[src/rtl/pipe_ctrl.sv]
// D-stage decoder and E-stage control register for an RV32I(M) pipeline,
// with a small IDLE/BUSY sequencer that holds F/D while a MUL/DIV occupies E.
module pipe_ctrl #(
  parameter bit M_EXT   = 1'b1,
  parameter int MUL_LAT = 2,
  parameter int DIV_LAT = 32
) (
  input  logic        clk,
  input  logic        rst_n,
  input  logic [31:0] inst_d,
  input  logic        valid_d,
  input  logic        stall_in,
  input  logic        flush_e,
  output logic        stall_d,
  output logic        valid_e,
  output logic        illegal_e,
  output logic        reg_wr_e,
  output logic        sel_a_e,
  output logic        sel_b_e,
  output logic [1:0]  wb_sel_e,
  output logic [2:0]  imm_src_e,
  output logic [2:0]  funct3_e,
  output logic [4:0]  alu_op_e,
  output logic [6:0]  opcode_e,
  output logic        md_busy,
  output logic        md_done
);

  localparam int MAX_LAT = (MUL_LAT > DIV_LAT) ? MUL_LAT : DIV_LAT;
  localparam int CW      = $clog2(MAX_LAT) + 1;
  localparam logic [CW-1:0] MUL_LD = CW'(MUL_LAT - 1);
  localparam logic [CW-1:0] DIV_LD = CW'(DIV_LAT - 1);

  localparam logic [6:0] OP_R   = 7'b0110011;
  localparam logic [6:0] OP_I   = 7'b0010011;
  localparam logic [6:0] OP_LD  = 7'b0000011;
  localparam logic [6:0] OP_ST  = 7'b0100011;
  localparam logic [6:0] OP_LUI = 7'b0110111;
  localparam logic [6:0] OP_AUI = 7'b0010111;
  localparam logic [6:0] OP_BR  = 7'b1100011;
  localparam logic [6:0] OP_JAL = 7'b1101111;
  localparam logic [6:0] OP_JLR = 7'b1100111;

  localparam logic [4:0] A_ADD = 5'd0,  A_SUB = 5'd1,  A_SLL = 5'd2,  A_SLT = 5'd3;
  localparam logic [4:0] A_SLTU = 5'd4, A_XOR = 5'd5,  A_SRL = 5'd6,  A_SRA = 5'd7;
  localparam logic [4:0] A_OR = 5'd8,   A_AND = 5'd9,  A_LUI = 5'd10, A_MUL = 5'd11;

  typedef struct packed {
    logic       valid;
    logic       illegal;
    logic       reg_wr;
    logic       sel_a;
    logic       sel_b;
    logic [1:0] wb_sel;
    logic [2:0] imm_src;
    logic [2:0] funct3;
    logic [4:0] alu_op;
    logic [6:0] opcode;
  } ctrl_t;

  typedef enum logic {IDLE, BUSY} state_t;

  logic [6:0] op;
  logic [2:0] f3;
  logic [6:0] f7;
  logic       unused_fields;
  assign op = inst_d[6:0];
  assign f3 = inst_d[14:12];
  assign f7 = inst_d[31:25];
  assign unused_fields = ^{inst_d[24:15], inst_d[11:7]};

  ctrl_t  dec;
  logic   is_md;
  logic [4:0] base_op;

  // funct3 maps straight onto the ALU op for the register/immediate forms.
  always_comb begin
    base_op = A_ADD;
    case (f3)
      3'b000: base_op = A_ADD;
      3'b001: base_op = A_SLL;
      3'b010: base_op = A_SLT;
      3'b011: base_op = A_SLTU;
      3'b100: base_op = A_XOR;
      3'b101: base_op = A_SRL;
      3'b110: base_op = A_OR;
      3'b111: base_op = A_AND;
      default: base_op = A_ADD;
    endcase
  end

  always_comb begin
    dec        = '0;
    dec.funct3 = f3;
    dec.opcode = op;
    is_md      = 1'b0;
    case (op)
      OP_R: begin
        dec.reg_wr = 1'b1; dec.sel_a = 1'b1; dec.wb_sel = 2'b01;
        if (f7 == 7'b0000000)                      dec.alu_op = base_op;
        else if (f7 == 7'b0100000 && f3 == 3'b000) dec.alu_op = A_SUB;
        else if (f7 == 7'b0100000 && f3 == 3'b101) dec.alu_op = A_SRA;
        else if (f7 == 7'b0000001 && M_EXT) begin
          is_md      = 1'b1;
          dec.alu_op = A_MUL + {2'b00, f3};
        end
        else dec.illegal = 1'b1;
      end
      OP_I: begin
        dec.reg_wr = 1'b1; dec.sel_a = 1'b1; dec.sel_b = 1'b1; dec.wb_sel = 2'b01;
        dec.alu_op = base_op;
        if (f3 == 3'b001 && f7 != 7'b0000000) dec.illegal = 1'b1;
        if (f3 == 3'b101) begin
          if (f7 == 7'b0100000)      dec.alu_op  = A_SRA;
          else if (f7 != 7'b0000000) dec.illegal = 1'b1;
        end
      end
      OP_LD:  begin dec.reg_wr = 1'b1; dec.sel_a = 1'b1; dec.sel_b = 1'b1; dec.wb_sel = 2'b10; end
      OP_ST:  begin dec.sel_a = 1'b1; dec.sel_b = 1'b1; dec.imm_src = 3'b001; end
      OP_LUI: begin
        dec.reg_wr = 1'b1; dec.sel_b = 1'b1; dec.wb_sel = 2'b01;
        dec.imm_src = 3'b100; dec.alu_op = A_LUI;
      end
      OP_AUI: begin dec.reg_wr = 1'b1; dec.sel_b = 1'b1; dec.wb_sel = 2'b01; dec.imm_src = 3'b100; end
      OP_BR:  begin dec.sel_b = 1'b1; dec.imm_src = 3'b010; end
      OP_JAL: begin dec.reg_wr = 1'b1; dec.sel_b = 1'b1; dec.imm_src = 3'b011; end
      OP_JLR: begin dec.reg_wr = 1'b1; dec.sel_a = 1'b1; dec.sel_b = 1'b1; end
      default: dec.illegal = 1'b1;
    endcase
    // Illegal encodings must never write back or look like a multi-cycle op.
    if (dec.illegal) begin
      dec.reg_wr = 1'b0;
      dec.wb_sel = 2'b00;
      dec.alu_op = A_ADD;
      is_md      = 1'b0;
    end
    dec.valid = valid_d;
  end

  ctrl_t         e_q, e_d;
  state_t        state_q, state_d;
  logic [CW-1:0] cnt_q, cnt_d;
  logic          busy, cnt_nz;

  assign busy    = (state_q == BUSY);
  assign cnt_nz  = (cnt_q != '0);
  assign stall_d = stall_in | (busy & cnt_nz);
  assign md_busy = busy;
  assign md_done = busy & ~cnt_nz & ~flush_e;

  always_comb begin
    e_d     = e_q;
    state_d = state_q;
    cnt_d   = cnt_q;
    if (flush_e) begin
      e_d     = '0;
      state_d = IDLE;
      cnt_d   = '0;
    end else begin
      if (busy && cnt_nz) cnt_d = cnt_q - CW'(1);
      if (!stall_d) begin
        e_d = dec;
        if (valid_d && is_md) begin
          state_d = BUSY;
          cnt_d   = f3[2] ? DIV_LD : MUL_LD;
        end else begin
          state_d = IDLE;
        end
      end
    end
  end

  always_ff @(posedge clk) begin
    if (!rst_n) begin
      e_q     <= '0;
      state_q <= IDLE;
      cnt_q   <= '0;
    end else begin
      e_q     <= e_d;
      state_q <= state_d;
      cnt_q   <= cnt_d;
    end
  end

  assign valid_e   = e_q.valid;
  assign illegal_e = e_q.illegal;
  assign reg_wr_e  = e_q.reg_wr;
  assign sel_a_e   = e_q.sel_a;
  assign sel_b_e   = e_q.sel_b;
  assign wb_sel_e  = e_q.wb_sel;
  assign imm_src_e = e_q.imm_src;
  assign funct3_e  = e_q.funct3;
  assign alu_op_e  = e_q.alu_op;
  assign opcode_e  = e_q.opcode;

endmodule

[config.mk]
export PLATFORM = asap7
export DESIGN_NAME = pipe_ctrl
export DESIGN_NICKNAME = d
export VERILOG_FILES = /design/src/rtl/pipe_ctrl.sv
export SDC_FILE = /design/constraint.sdc
export NUM_CORES = 1
export LEC_CHECK = 0
export BUFFER_PORTS_ARGS = -buffer_cell BUFx2_ASAP7_75t_R
export CORE_MARGIN = 0.5
export CORE_UTILIZATION = 57
export CORNER = BC
export DETAILED_ROUTE_END_ITERATION = 8
export GPL_TIMING_DRIVEN = 0
export HOLD_SLACK_MARGIN = 8.0
export PLACE_DENSITY = 0.87
export REMOVE_ABC_BUFFERS = 1
export SLEW_MARGIN = 25
export SYNTH_ARGS = -nofsm -noshare
export SYNTH_HDL_FRONTEND = slang
export SYNTH_SLANG_ARGS = --single-unit
[constraint.sdc]
# times in ps, capacitances in fF
create_clock -name clk -period 545 [get_ports clk]
set_input_delay 109 -clock clk [delete_from_list [all_inputs] [get_ports clk]]
set_output_delay 109 -clock clk [all_outputs]
set_load 5 [all_outputs]
Word-level counts from Yosys, hierarchy flattened
Memories as Yosys holds them, arrays and structs flattened.
Index checks and enable logic that the tools add are counted.

word-level totals
  flip-flop bits (word level) = 32
  ROM bits = 32
  input bits = 37
  output and inout bits = 28
  word-level logic and storage cells = 86
  memories kept = 1

memories
  name              depth  bits a word  rd ports  clocked after Yosys merged registers in  write ports  RTL line  text
  (name not given)  8      4            1         0                                        0            79        case (f3)

cells by class
  add/sub/neg operators = 2
  equality and inequality tests = 13
  mux-type cells = 35
  bitwise logic cells = 7
  reduce and logical (&&, ||, !) cells = 16

operator list
  cell                 number
  $mux 5               8
  $eq 7x6->1 const B   4
  $eq 7x7->1 const B   3
  $mux 1               19
  $mux 6               3
  $pmux 5 s3           1
  $eq 7x5->1 const B   2
  $reduce_or 7->1      2
  $pmux 3 s4           1
  $reduce_or 8->1      1
  $eq 7x1->1 const B   1
  $eq 7x2->1 const B   1
  $logic_not 7->1      1
  $reduce_bool 7->1    1
  $reduce_bool 6->1    1
  $sub 6x1->6 const B  1
  $add 4x3->5 const A  1
  $logic_and 1x1->1    5
  $reduce_or 5->1      1
  $pmux 2 s2           1
  $reduce_or 2->1      2
  $reduce_or 4->1      1
  $and 1x1->1          3
  $eq 3x1->1 const B   1
  6 further kinds      8

Logic depth before layout (Yosys ltp)
Gate-level depths: netlist of run 1.

  depth in word-level cells = 11
  gate-level depth with buffers = 7
  depth with buffers taken out = 6

Worst setup path before layout of run 1
No wires, ideal clock.

  kind = in2out
  from = input stall_in
  to = output stall_d
  data arrival time = 171.4 ps
  required time = 436.0 ps
  slack = 264.6 ps
  stages on the path = 4
  path buffers = 1
  cell sequence = INVx1 -> AND2x2 -> INVx2 -> BUFx3

on the way
  cells in the longest elaborated chain, start to end = 1

RTL lines
  what                RTL line  text
  start: declaration  12        input logic stall_in,
  $or 1x1->1          147       assign stall_d = stall_in | (busy & cnt_nz);
  end: declaration    14        output logic stall_d,

No other way between the ends.

Worst setup path after layout of run 1
  from = register cnt_q[1]
  to = output stall_d

on the way
  cells in the longest elaborated chain, start to end = 3

RTL lines
  what                      RTL line  text
  start: declaration        142       logic [CW-1:0] cnt_q, cnt_d;
  start signal: assignment  181       cnt_q <= cnt_d;
  $reduce_bool 6->1         146       assign cnt_nz = (cnt_q != '0);
  $and 1x1->1               147
  $or 1x1->1                147

No other way between the ends.

==> impl_metrics.xml, run 1 <==
<?xml version="1.0" encoding="UTF-8"?>
<metrics>
  <group name="die">
    <metric name="initial_core_util" unit="">0.582</metric>
    <metric name="dieHeight" unit="µm">8.12</metric>
    <metric name="ports" unit="">65</metric>
    <metric name="die_area" unit="µm²">65.9</metric>
    <metric name="core-area" unit="µm²">49.7</metric>
    <metric name="row_count" unit="">26</metric>
    <metric name="die_width" unit="µm">8.12</metric>
  </group>
  <group name="detailed_routing">
    <metric name="route.vias.total" unit="">2358</metric>
    <metric name="wl_cell" unit="µm">1.67</metric>
    <metric name="routedLengthm2" unit="µm">202</metric>
    <metric name="dr.pass1.iters" unit="">2</metric>
    <metric name="ant_nets" unit="">0</metric>
    <metric name="post-route-drc-count" unit="">0</metric>
    <metric name="wl_m3" unit="µm">277</metric>
    <metric name="drt_first_iter_violations" unit="">109</metric>
    <metric name="m4WireLength" unit="µm">52</metric>
    <metric name="drt-total-wl" unit="µm">555</metric>
    <metric name="vias_per_cell" unit="">7.08</metric>
  </group>
  <group name="grt">
    <metric name="total_routing_usage_reported_by_global_routing" unit="">0.106</metric>
    <metric name="first_global_vias" unit="">2228</metric>
    <metric name="grt_start_max_net_pins" unit="">30</metric>
    <metric name="global_route_wire_length_before_repair" unit="µm">914</metric>
    <metric name="globalRoute.totalOverflow" unit="">0</metric>
  </group>
  <group name="placed_design">
    <metric name="placement.cell_area" unit="µm²">32.7</metric>
    <metric name="detailed_place_hpwl" unit="µm">405</metric>
    <metric name="portBuffers" unit="">49</metric>
    <metric name="placed_cells" unit="">325</metric>
    <metric name="place_congestion" unit="">0.511</metric>
  </group>
  <group name="setup_path">
    <metric name="worst-endpoint-arrival" unit="ps">264</metric>
    <metric name="rr_endpoint" unit="">alu_op_e[3]</metric>
    <metric name="critical-path-slowest-cell" unit="">DFFHQNx1_ASAP7_75t_R</metric>
    <metric name="worstSetupEndpointType" unit="">primary output</metric>
    <metric name="reg2reg_slack" unit="ps">290</metric>
    <metric name="critical_path_buf_inv_count" unit="">2</metric>
    <metric name="criticalPathCategory" unit="">reg2out</metric>
    <metric name="startpoint_type" unit="">flip-flop</metric>
    <metric name="critPathTopFamily" unit="">simple AND/OR/NAND/NOR gates</metric>
    <metric name="worst_r2r_path_depth" unit="">6</metric>
    <metric name="max_stage_delay" unit="ps">49</metric>
    <metric name="crit_chain" unit="">AND4x1, AO21x1, AND2x2, INVx2, BUFx2</metric>
    <metric name="critPathRequiredTime" unit="ps">436</metric>
    <metric name="crit_fanout" unit="">21</metric>
    <metric name="worst_reg2reg_startpoint" unit="">cnt_q[1]</metric>
  </group>
  <group name="hold_path">
    <metric name="holdPathStages" unit="">1</metric>
    <metric name="worstHoldStart" unit="">illegal_e</metric>
    <metric name="whs_endpoint" unit="">illegal_e</metric>
    <metric name="hold_class" unit="">reg2reg</metric>
  </group>
  <group name="sta">
    <metric name="slew_headroom" unit="">0.779</metric>
    <metric name="setup-violations-final" unit="">0</metric>
    <metric name="hold_viol_final" unit="">0</metric>
    <metric name="grt_setup_unrepaired" unit="">no</metric>
    <metric name="achievable-frequency" unit="GHz">2.68</metric>
    <metric name="hold-worst-slack" unit="ps">41.1</metric>
    <metric name="min_period_over_period" unit="">0.685</metric>
    <metric name="slew_violations" unit="">0</metric>
    <metric name="timing.clock.skew" unit="ps">2.86</metric>
    <metric name="fin_tns_setup" unit="ps">0</metric>
    <metric name="min_clock_period_post_route" unit="ps">373</metric>
    <metric name="actual_transition_at_the_worst_max_transition_pin" unit="ps">70.6</metric>
  </group>
  <group name="clock_tree">
    <metric name="worst_skew_pair.late_latency" unit="ps">38</metric>
    <metric name="postCtsHoldBufs" unit="">0</metric>
    <metric name="cts-htree-levels" unit="">2</metric>
    <metric name="cts_inserted_buffers" unit="">5</metric>
    <metric name="cts.repair.resized" unit="">0</metric>
    <metric name="maximum_buffer_depth_of_the_clock_tree" unit="">2</metric>
    <metric name="clk_root_buffer_cell" unit="">BUFx2_ASAP7_75t_R</metric>
    <metric name="cts.sink_count" unit="">32</metric>
    <metric name="cts_tree" unit="">done</metric>
    <metric name="cts.clk_slew.worst_paths" unit="ps">24</metric>
    <metric name="post_cts_setup_driven_buffer_insertion_count" unit="">0</metric>
  </group>
  <group name="run_status">
    <metric name="run_status" unit="">finished clean</metric>
  </group>
  <group name="cells_and_area">
    <metric name="antenna_cells_inserted" unit="">0</metric>
    <metric name="design.final.nets" unit="">317</metric>
    <metric name="post-route-cell-area" unit="µm²">33.8</metric>
    <metric name="area_growth_syn_to_layout" unit="%">16.9</metric>
    <metric name="fin_cells" unit="">333</metric>
    <metric name="post_route_cells_drive_above_1_share" unit="">0.391</metric>
  </group>
  <group name="synth">
    <metric name="syn_area_per_cell" unit="µm²">0.120</metric>
    <metric name="synth_seq_cells" unit="">32</metric>
    <metric name="seq_area_frac_synth" unit="">0.323</metric>
    <metric name="synth_top_cells_by_area" unit="">DFFHQNx1_ASAP7_75t_R, OA211x2_ASAP7_75t_R, INVx1_ASAP7_75t_R, OR3x1_ASAP7_75t_R, AO21x1_ASAP7_75t_R</metric>
    <metric name="synthDominantAreaCellType" unit="">DFFHQNx1_ASAP7_75t_R</metric>
    <metric name="post_synth_instance_area" unit="µm²">28.9</metric>
    <metric name="synthDominantCellAreaShare" unit="">0.323</metric>
    <metric name="yosysWarningCount" unit="">1</metric>
    <metric name="number_of_distinct_library_cells_after_synthesis" unit="">32</metric>
    <metric name="netlist_instances" unit="">241</metric>
  </group>
  <group name="pwr">
    <metric name="p_leak" unit="nW">21.0</metric>
    <metric name="vdd.ir_drop.worst" unit="mV">1.68</metric>
    <metric name="powerDensity" unit="nW/µm²">6180</metric>
  </group>
  <group name="flow_run">
    <metric name="max_cap_viol_count" unit="">0</metric>
  </group>
</metrics>
-- stage by stage --
stage          power [mW]  setup slack, ps   util
3_5_place_dp        0.129              184  0.658
5_1_grt             0.213              164  0.680
4_1_cts             0.209              174  0.680
3_3_place_gp        0.129              184  0.658
6_report            0.209              172  0.680
2_1_floorplan       0.116              250      -
-- cell type report --
| class | count | area [µm²] |
|---|---|---|
| inverters | 41 | 1.81 |
| repair buffers | 49 | 3.57 |
| flip-flops and latches | 32 | 9.33 |
| multi-input cells | 151 | 16.4 |
| clock inverters | 1 | 0.0729 |
| clock buffers | 7 | 1.04 |
| fillers | 275 | 15.9 |
| well taps | 52 | 1.52 |
-- cell usage after synthesis --
| cell type | count |
|---|---|
| NAND2x1_ASAP7_75t_R | 6 |
| XOR2x2_ASAP7_75t_R | 1 |
| OA31x2_ASAP7_75t_R | 1 |
| AO21x1_ASAP7_75t_R | 12 |
| OR5x2_ASAP7_75t_R | 1 |
| BUFx2_ASAP7_75t_R | 12 |
| OR3x1_ASAP7_75t_R | 17 |
| OR4x2_ASAP7_75t_R | 1 |
| XNOR2x2_ASAP7_75t_R | 2 |
| BUFx3_ASAP7_75t_R | 5 |
| AO32x1_ASAP7_75t_R | 5 |
| OR2x2_ASAP7_75t_R | 3 |
| INVx2_ASAP7_75t_R | 1 |
| AND4x2_ASAP7_75t_R | 2 |
| OA21x2_ASAP7_75t_R | 7 |
| AOI21x1_ASAP7_75t_R | 4 |
| OAI21x1_ASAP7_75t_R | 9 |
| NOR3x1_ASAP7_75t_R | 2 |
| OA211x2_ASAP7_75t_R | 21 |
| AND3x1_ASAP7_75t_R | 7 |
| OR5x1_ASAP7_75t_R | 6 |
| OR4x1_ASAP7_75t_R | 6 |
| INVx1_ASAP7_75t_R | 40 |
| AOI211x1_ASAP7_75t_R | 6 |
| AND2x2_ASAP7_75t_R | 11 |
| NOR2x1_ASAP7_75t_R | 6 |
| AO211x2_ASAP7_75t_R | 1 |
| AND5x1_ASAP7_75t_R | 3 |
| AND4x1_ASAP7_75t_R | 8 |
| OA221x2_ASAP7_75t_R | 1 |
| DFFHQNx1_ASAP7_75t_R | 32 |
| AO22x1_ASAP7_75t_R | 2 |
-- cell usage in the layout, fill, tap and decap left out, types with 3 or more instances in the layout --
cell type and n:
BUFx2_ASAP7_75t_R 54, INVx1_ASAP7_75t_R 40, DFFHQNx1_ASAP7_75t_R 32, OA211x2_ASAP7_75t_R 21
OR3x1_ASAP7_75t_R 17, AO21x1_ASAP7_75t_R 12, AND2x2_ASAP7_75t_R 11, OAI21x1_ASAP7_75t_R 9
AND4x1_ASAP7_75t_R 8, OA21x2_ASAP7_75t_R 7, AND3x1_ASAP7_75t_R 7, NAND2x1_ASAP7_75t_R 6
OR5x1_ASAP7_75t_R 6, AOI211x1_ASAP7_75t_R 6, NOR2x1_ASAP7_75t_R 6, OR4x1_ASAP7_75t_R 6
AO32x1_ASAP7_75t_R 5, AOI21x1_ASAP7_75t_R 4, OR2x2_ASAP7_75t_R 3, AND5x1_ASAP7_75t_R 3
-- worst max path at each step --
stage             start       to  slack [ps]  cells past startpoint
2_1_floorplan  stall_in  stall_d         250                      3
4_1_cts        cnt_q[1]  stall_d         174                      5
3_3_place_gp   stall_in  stall_d         184                      5
6_report       cnt_q[1]  stall_d         172                      5
5_1_grt        cnt_q[1]  stall_d         164                      5
3_5_place_dp   stall_in  stall_d         184                      5
-- kinds of logic after synthesis --
family | count (synthesis) | synth area share
xor+xnor | 3 | 0.0166
compound gates | 69 | 0.288
flops | 32 | 0.323
simple gates | 79 | 0.265
buf+inv | 58 | 0.108
-- where the power goes --
part           internal, mW  switching (mW)
combinational        0.0134          0.0211
sequential           0.0903        0.000675
clock                0.0500          0.0333
-- metal layers --
layer | global-route usage | up-vias | part of all wire
M2 | 0.227 | 1209 | 0.36
M5 | 0.0400 | 0 | 0.040
M4 | 0.0288 | 31 | 0.094
M1 | - | 944 | -
M3 | 0.217 | 174 | 0.50
M7 | 0 | - | 0
M6 | 0 | 0 | 0
-- flip-flops by register name (all words and copies together) (netlist names), 2 cells and up --
| signal | flops |
|---|---|
| wb_sel_e | 2 |
| funct3_e | 3 |
| opcode_e | 7 |
| cnt_q | 6 |
| alu_op_e | 5 |
| imm_src_e | 3 |
-- worst register-to-register path: stages, from the launching register on --
cell	delay, ps
DFFHQNx1_ASAP7_75t_R	49
AND4x1_ASAP7_75t_R	42
AO21x1_ASAP7_75t_R	29
AND2x2_ASAP7_75t_R	41
INVx2_ASAP7_75t_R	35
OR4x1_ASAP7_75t_R	33
OA211x2_ASAP7_75t_R	28
No activity file was read; power rests on OpenSTA's default activity.
==> run 2, diff against run 1 <==
- ABC_AREA: unset -> 1
- CORE_UTILIZATION: 57 -> 53
- PLACE_DENSITY: 0.87 -> 0.81
- clock period: 545 -> 375 ps (I/O delays scaled with it)
==> run 2 against run 1 <==
Against the previous run:
- die area is 10% higher
- area after synthesis is 3.9% higher
- combinational power is 42% higher
- sequential share of layout area is 0.78 points lower
- core utilization is 4.0 points lower
- global-route usage is 1.4 points lower
==> impl_metrics.xml, run 2 <==
<?xml version="1.0" encoding="UTF-8"?>
<metrics>
  <group name="cells_and_area">
    <metric name="post-route-cell-area" unit="µm²">34.8</metric>
    <metric name="fin_cells" unit="">362</metric>
    <metric name="area_growth_syn_to_layout" unit="%">15.7</metric>
    <metric name="largest_register_ff_count" unit="">7</metric>
    <metric name="finish.utilization" unit="">0.640</metric>
    <metric name="final_cell_mix" unit="">BUFx2_ASAP7_75t_R, INVx1_ASAP7_75t_R, OA21x2_ASAP7_75t_R</metric>
    <metric name="post_route_cells_drive_above_1_share" unit="">0.367</metric>
    <metric name="layout.filler_cells" unit="">329</metric>
    <metric name="antenna_cells_inserted" unit="">0</metric>
    <metric name="most_frequent_standard_cell_in_the_layout_excluding_fill_and_tap_cells" unit="">BUFx2_ASAP7_75t_R</metric>
    <metric name="design.final.nets" unit="">344</metric>
    <metric name="multiInputGateArea" unit="µm²">17.5</metric>
    <metric name="final-seq-area" unit="µm²">9.33</metric>
  </group>
  <group name="placed_design">
    <metric name="placement.cell_area" unit="µm²">34.1</metric>
    <metric name="pre_cts_ws" unit="ps">41.2</metric>
    <metric name="portBuffers" unit="">49</metric>
    <metric name="placed_cells" unit="">354</metric>
    <metric name="place_congestion" unit="">0.552</metric>
    <metric name="detailed_place_hpwl" unit="µm">371</metric>
  </group>
  <group name="clock_tree">
    <metric name="postCtsHoldBufs" unit="">0</metric>
    <metric name="cts.sink_count" unit="">32</metric>
    <metric name="cts.clk_slew.worst_paths" unit="ps">22</metric>
    <metric name="cts_tree" unit="">done</metric>
    <metric name="cts-htree-levels" unit="">2</metric>
    <metric name="post_cts_setup_driven_buffer_insertion_count" unit="">0</metric>
    <metric name="maximum_buffer_depth_of_the_clock_tree" unit="">2</metric>
    <metric name="worst_skew_pair.late_latency" unit="ps">37</metric>
    <metric name="cts_inserted_buffers" unit="">5</metric>
    <metric name="clk_root_buffer_cell" unit="">BUFx2_ASAP7_75t_R</metric>
  </group>
  <group name="setup_path">
    <metric name="critPathRequiredTime" unit="ps">300</metric>
    <metric name="critical-path-slowest-cell" unit="">NOR2x2_ASAP7_75t_R</metric>
    <metric name="max_stage_delay" unit="ps">50</metric>
    <metric name="worst-endpoint-arrival" unit="ps">288</metric>
    <metric name="startpoint_type" unit="">flip-flop</metric>
    <metric name="crit_chain" unit="">AND3x2, AND2x4, AOI21x1, NOR2x2, INVx3, BUFx2</metric>
    <metric name="worstSetupEndpointType" unit="">primary output</metric>
    <metric name="crit_fanout" unit="">29</metric>
    <metric name="criticalPathCategory" unit="">reg2out</metric>
  </group>
  <group name="pwr">
    <metric name="powerDensity" unit="nW/µm²">7360</metric>
    <metric name="vdd.ir_drop.worst" unit="mV">1.69</metric>
    <metric name="combPwrFrac" unit="">0.192</metric>
    <metric name="power.switching" unit="mW">0.0752</metric>
    <metric name="internal_power" unit="mW">0.181</metric>
    <metric name="post-layout-total-power" unit="mW">0.256</metric>
    <metric name="proportion_of_total_power_due_to_net_switching" unit="">0.294</metric>
    <metric name="power.sequential.fraction" unit="">0.517</metric>
    <metric name="p_leak" unit="nW">22.1</metric>
    <metric name="power.clock.fraction" unit="">0.291</metric>
  </group>
  <group name="detailed_routing">
    <metric name="drt_first_iter_violations" unit="">24</metric>
    <metric name="drt-total-wl" unit="µm">486</metric>
    <metric name="ant_nets" unit="">0</metric>
    <metric name="route.vias.total" unit="">2188</metric>
    <metric name="routedLengthm2" unit="µm">197</metric>
    <metric name="wl_cell" unit="µm">1.34</metric>
    <metric name="m4WireLength" unit="µm">29</metric>
    <metric name="wl_m3" unit="µm">238</metric>
    <metric name="post-route-drc-count" unit="">0</metric>
    <metric name="vias_per_cell" unit="">6.04</metric>
    <metric name="dr.pass1.iters" unit="">2</metric>
  </group>
  <group name="sta">
    <metric name="final_critical_path_setup_slack" unit="ps">12.2</metric>
    <metric name="achievable-frequency" unit="GHz">2.76</metric>
    <metric name="hold-worst-slack" unit="ps">46.2</metric>
    <metric name="slew_headroom" unit="">0.642</metric>
    <metric name="grt_setup_unrepaired" unit="">no</metric>
    <metric name="hold_viol_final" unit="">0</metric>
    <metric name="min_clock_period_post_route" unit="ps">363</metric>
    <metric name="slew_violations" unit="">0</metric>
    <metric name="min_period_over_period" unit="">0.967</metric>
    <metric name="timing.clock.skew" unit="ps">2.94</metric>
    <metric name="setup-violations-final" unit="">0</metric>
    <metric name="actual_transition_at_the_worst_max_transition_pin" unit="ps">115</metric>
    <metric name="fin_tns_setup" unit="ps">0</metric>
  </group>
  <group name="die">
    <metric name="die_width" unit="µm">8.53</metric>
    <metric name="core-area" unit="µm²">54.3</metric>
    <metric name="row_count" unit="">27</metric>
    <metric name="dieHeight" unit="µm">8.53</metric>
    <metric name="die_area" unit="µm²">72.7</metric>
    <metric name="ports" unit="">65</metric>
    <metric name="initial_core_util" unit="">0.553</metric>
  </group>
  <group name="synth">
    <metric name="post_synth_instance_area" unit="µm²">30.0</metric>
    <metric name="number_of_distinct_library_cells_after_synthesis" unit="">29</metric>
    <metric name="synth_seq_cells" unit="">32</metric>
    <metric name="yosysWarningCount" unit="">1</metric>
    <metric name="synthDominantAreaCellType" unit="">DFFHQNx1_ASAP7_75t_R</metric>
    <metric name="synth_top_cells_by_area" unit="">DFFHQNx1_ASAP7_75t_R, OA21x2_ASAP7_75t_R, NAND2x1_ASAP7_75t_R, AOI21x1_ASAP7_75t_R, NOR2x1_ASAP7_75t_R</metric>
    <metric name="synthFlopType" unit="">DFFHQNx1_ASAP7_75t_R</metric>
    <metric name="synthDominantCellAreaShare" unit="">0.311</metric>
    <metric name="seq_area_frac_synth" unit="">0.311</metric>
    <metric name="netlist_instances" unit="">262</metric>
    <metric name="synth_most_common_cell" unit="">INVx1_ASAP7_75t_R</metric>
    <metric name="syn_area_per_cell" unit="µm²">0.115</metric>
    <metric name="synth.top_cells.by_count" unit="">INVx1_ASAP7_75t_R, OA21x2_ASAP7_75t_R, NAND2x1_ASAP7_75t_R</metric>
    <metric name="async_reset_ff_frac" unit="">0</metric>
  </group>
  <group name="run_status">
    <metric name="run_status" unit="">finished clean</metric>
  </group>
  <group name="grt">
    <metric name="global_route_wire_length_before_repair" unit="µm">848</metric>
    <metric name="grt_start_max_net_pins" unit="">30</metric>
    <metric name="total_routing_usage_reported_by_global_routing" unit="">0.0922</metric>
    <metric name="globalRoute.totalOverflow" unit="">0</metric>
    <metric name="first_global_vias" unit="">2045</metric>
  </group>
  <group name="flow_run">
    <metric name="max_cap_viol_count" unit="">0</metric>
  </group>
  <group name="hold_path">
    <metric name="hold_class" unit="">reg2reg</metric>
  </group>
</metrics>
==> run 2: cell count changes in the layout (fill, tap and decap cells not counted), sizes merged, moves of 7 or more <==
cell,previous run,this run
AOI21,4,22
NAND2,6,35
OA211,21,3
OA21,7,36
OR3,17,0
OR5,7,0
NOR2,6,28
AND4,10,3
==> run 2: worst max-delay path, delay by kind of cell (launching register included) <==
family	cells	cell delay, ps
flops	1	49
buf+inv	2	78
compound gates	1	24
simple gates	3	89
==> run 2: repair_timing <==
| action | 4_1_cts | 5_1_grt |
|---|---|---|
| gates cloned | 0 | 0 |
| resized for setup | 1 | 0 |
| setup endpoints to repair | 1 | 1 |
| pin swaps | 0 | 1 |
==> run 2: worst paths after layout <==
check / depth (start not counted) / start / slack, ps / endpoint
worst max-delay path: 6 / cnt_q[0] / 12 / stall_d
worst min-delay path: 2 / imm_src_e[2] / 46 / imm_src_e[2]
worst min register to register: 2 / imm_src_e[2] / 46 / imm_src_e[2]
worst max register to register: 7 / cnt_q[0] / 111 / imm_src_e[0]
==> run 2: layer usage <==
layer	vias to the layer above	global-route usage	part of all wire
M2	1138	0.214	0.41
M3	94	0.180	0.49
M6	0	0	0
M4	33	0.0184	0.060
M7	-	0	0
M1	923	-	-
M5	0	0.0353	0.043
==> run 2: final cells by class <==
class / instances / area share
well taps: 54 / 0.0453
multi-input cells: 171 / 0.503
repair buffers: 49 / 0.103
clock buffers: 8 / 0.0180
flip-flops and latches: 32 / 0.268
inverters: 48 / 0.0625
==> run 2: cell families (layout without fill, tap and decap cells) <==
kind of cell | count (synthesis) | after routing | synth area share
xor+xnor | 2 | 2 | 0.0107
buf+inv | 59 | 105 | 0.107
flops | 32 | 32 | 0.311
compound gates | 76 | 76 | 0.272
simple gates | 93 | 93 | 0.300
==> run 2: power groups by stage <==
stage	registers (mW)	logic, mW	clock network, mW
floorplan	0.137	0.0343	0
global placement	0.137	0.0489	0
detailed placement	0.137	0.0493	0
CTS	0.132	0.0495	0.0748
global route	0.132	0.0515	0.0783
finish	0.132	0.0492	0.0743
==> run 3, diff against run 2 <==
- MAX_ROUTING_LAYER: unset -> M5
==> run 3 against run 2 <==
Against the previous run:
- global-route usage rose by 2.7 points
- non-clock buffer count did not move
- clock-buffer cell count did not move
==> impl_metrics.xml, run 3 (synthesis gave the netlist of run 2 again) <==
<?xml version="1.0" encoding="UTF-8"?>
<metrics>
  <group name="run_status">
    <metric name="run_status" unit="">finished clean</metric>
  </group>
  <group name="setup_path">
    <metric name="worst_r2r_path_depth" unit="">7</metric>
    <metric name="critical_path_depth" unit="">6</metric>
    <metric name="startpoint_type" unit="">flip-flop</metric>
    <metric name="crit_chain" unit="">AND3x2, AND2x4, AOI21x1, NOR2x2, INVx3, BUFx2</metric>
    <metric name="critical_path_buf_inv_count" unit="">2</metric>
    <metric name="max_stage_delay" unit="ps">50</metric>
    <metric name="critPathTopFamily" unit="">simple AND/OR/NAND/NOR gates</metric>
    <metric name="crit_fanout" unit="">29</metric>
    <metric name="critical-path-slowest-cell" unit="">NOR2x2_ASAP7_75t_R</metric>
    <metric name="critPathRequiredTime" unit="ps">300</metric>
    <metric name="criticalPathCategory" unit="">reg2out</metric>
    <metric name="worst-endpoint-arrival" unit="ps">287</metric>
    <metric name="worstSetupEndpointType" unit="">primary output</metric>
  </group>
  <group name="pwr">
    <metric name="power.clock.fraction" unit="">0.290</metric>
    <metric name="power.sequential.fraction" unit="">0.517</metric>
    <metric name="combPwrFrac" unit="">0.192</metric>
    <metric name="p_leak" unit="nW">22.1</metric>
    <metric name="vdd.ir_drop.worst" unit="mV">1.69</metric>
    <metric name="proportion_of_total_power_due_to_net_switching" unit="">0.294</metric>
    <metric name="internal_power" unit="mW">0.181</metric>
    <metric name="power.switching" unit="mW">0.0751</metric>
    <metric name="powerDensity" unit="nW/µm²">7360</metric>
  </group>
  <group name="clock_tree">
    <metric name="cts_tree" unit="">done</metric>
    <metric name="maximum_buffer_depth_of_the_clock_tree" unit="">2</metric>
    <metric name="cts-htree-levels" unit="">2</metric>
    <metric name="worst_skew_pair.late_latency" unit="ps">37</metric>
    <metric name="cts.sink_count" unit="">32</metric>
    <metric name="cts.clk_slew.worst_paths" unit="ps">22</metric>
    <metric name="clk_root_buffer_cell" unit="">BUFx2_ASAP7_75t_R</metric>
    <metric name="cts_inserted_buffers" unit="">5</metric>
  </group>
  <group name="grt">
    <metric name="global_route_wire_length_before_repair" unit="µm">847</metric>
    <metric name="globalRoute.totalOverflow" unit="">0</metric>
    <metric name="grt_start_max_net_pins" unit="">30</metric>
    <metric name="total_routing_usage_reported_by_global_routing" unit="">0.119</metric>
    <metric name="first_global_vias" unit="">2043</metric>
  </group>
  <group name="detailed_routing">
    <metric name="drt_first_iter_violations" unit="">24</metric>
    <metric name="route.vias.total" unit="">2163</metric>
    <metric name="wl_cell" unit="µm">1.35</metric>
    <metric name="post-route-drc-count" unit="">0</metric>
    <metric name="vias_per_cell" unit="">5.98</metric>
    <metric name="dr.pass1.iters" unit="">4</metric>
    <metric name="drt-total-wl" unit="µm">487</metric>
    <metric name="ant_nets" unit="">0</metric>
  </group>
  <group name="placed_design">
    <metric name="portBuffers" unit="">49</metric>
    <metric name="place_congestion" unit="">0.548</metric>
    <metric name="placement.cell_area" unit="µm²">34.1</metric>
    <metric name="pre_cts_ws" unit="ps">41.0</metric>
    <metric name="detailed_place_hpwl" unit="µm">371</metric>
  </group>
  <group name="sta">
    <metric name="fin_tns_setup" unit="ps">0</metric>
    <metric name="min_period_over_period" unit="">0.965</metric>
    <metric name="hold-worst-slack" unit="ps">46.2</metric>
    <metric name="min_clock_period_post_route" unit="ps">362</metric>
    <metric name="hold_viol_final" unit="">0</metric>
    <metric name="slew_violations" unit="">0</metric>
    <metric name="grt_setup_unrepaired" unit="">no</metric>
    <metric name="slew_headroom" unit="">0.640</metric>
    <metric name="actual_transition_at_the_worst_max_transition_pin" unit="ps">115</metric>
    <metric name="final_critical_path_setup_slack" unit="ps">13.1</metric>
    <metric name="timing.clock.skew" unit="ps">2.84</metric>
    <metric name="achievable-frequency" unit="GHz">2.76</metric>
    <metric name="setup-violations-final" unit="">0</metric>
  </group>
  <group name="die">
    <metric name="row_count" unit="">27</metric>
    <metric name="dieHeight" unit="µm">8.53</metric>
    <metric name="die_width" unit="µm">8.53</metric>
    <metric name="core-area" unit="µm²">54.3</metric>
    <metric name="initial_core_util" unit="">0.553</metric>
    <metric name="die_area" unit="µm²">72.7</metric>
    <metric name="ports" unit="">65</metric>
  </group>
  <group name="cells_and_area">
    <metric name="post_route_cells_drive_above_1_share" unit="">0.367</metric>
    <metric name="final_cell_mix" unit="">BUFx2_ASAP7_75t_R, INVx1_ASAP7_75t_R, OA21x2_ASAP7_75t_R</metric>
    <metric name="largest_register_ff_count" unit="">7</metric>
    <metric name="finish.utilization" unit="">0.640</metric>
    <metric name="antenna_cells_inserted" unit="">0</metric>
    <metric name="final-seq-area" unit="µm²">9.33</metric>
    <metric name="multiInputGateArea" unit="µm²">17.5</metric>
    <metric name="post-route-cell-area" unit="µm²">34.8</metric>
    <metric name="area_growth_syn_to_layout" unit="%">15.7</metric>
    <metric name="layout.filler_cells" unit="">329</metric>
    <metric name="most_frequent_standard_cell_in_the_layout_excluding_fill_and_tap_cells" unit="">BUFx2_ASAP7_75t_R</metric>
    <metric name="design.final.nets" unit="">344</metric>
  </group>
  <group name="hold_path">
    <metric name="hold_class" unit="">reg2reg</metric>
    <metric name="holdPathStages" unit="">2</metric>
  </group>
  <group name="flow_run">
    <metric name="max_cap_viol_count" unit="">0</metric>
  </group>
</metrics>
run 3: cell counts in the layout (fill, tap and decap cells not counted):
No cell type changed its count.
run 3: worst reg2reg max path: cells and delay by family (launching register included):
kind            cells  stage delay, ps
simple gates        3              95
compound gates      3              60
buf+inv             1              47
flops               1              50
run 3: area by class of cell:
class / count / area share
Clock buffer: 8 / 0.0180
Inverter: 48 / 0.0625
Multi-Input combinational cell: 171 / 0.503
Sequential cell: 32 / 0.268
Tap cell: 54 / 0.0453
Timing Repair Buffer: 49 / 0.103
run 3: worst paths after layout:
kind	from	to	slack [ps]
worst max-delay path	cnt_q[0]	stall_d	13
worst min-delay path	imm_src_e[2]	imm_src_e[2]	46
worst max register to register	cnt_q[0]	imm_src_e[0]	112
worst min register to register	imm_src_e[2]	imm_src_e[2]	46
run 3: timing repair:
action / CTS / global route
setup endpoints to repair: 1 / 1
pin swaps: 0 / 1
resized for setup: 1 / 0
setup buffers: 0 / 0
hold buffers: 0 / 0
run 3: power groups by stage:
stage / sequential [mW] / clock, mW / combinational, mW
after floorplan: 0.137 / 0 / 0.0343
after global placement: 0.137 / 0 / 0.0489
after detailed placement: 0.137 / 0 / 0.0493
after CTS: 0.132 / 0.0748 / 0.0495
after global routing: 0.132 / 0.0781 / 0.0515
final: 0.132 / 0.0743 / 0.0492
run 3: through the flow:
step	power, mW	cells
2_1_floorplan	0.172	251
3_3_place_gp	0.186	354
3_5_place_dp	0.187	354
4_1_cts	0.257	362
5_1_grt	0.262	362
6_report	0.256	362
run 3: routing by layer:
metal	vias to the layer above	global-route usage	routed length, µm
M1	923	-	-
M2	1115	0.215	201
M3	92	0.177	234
M4	33	0.0172	26
M5	0	0.0390	24
M6	0	-	0
M7	-	-	0
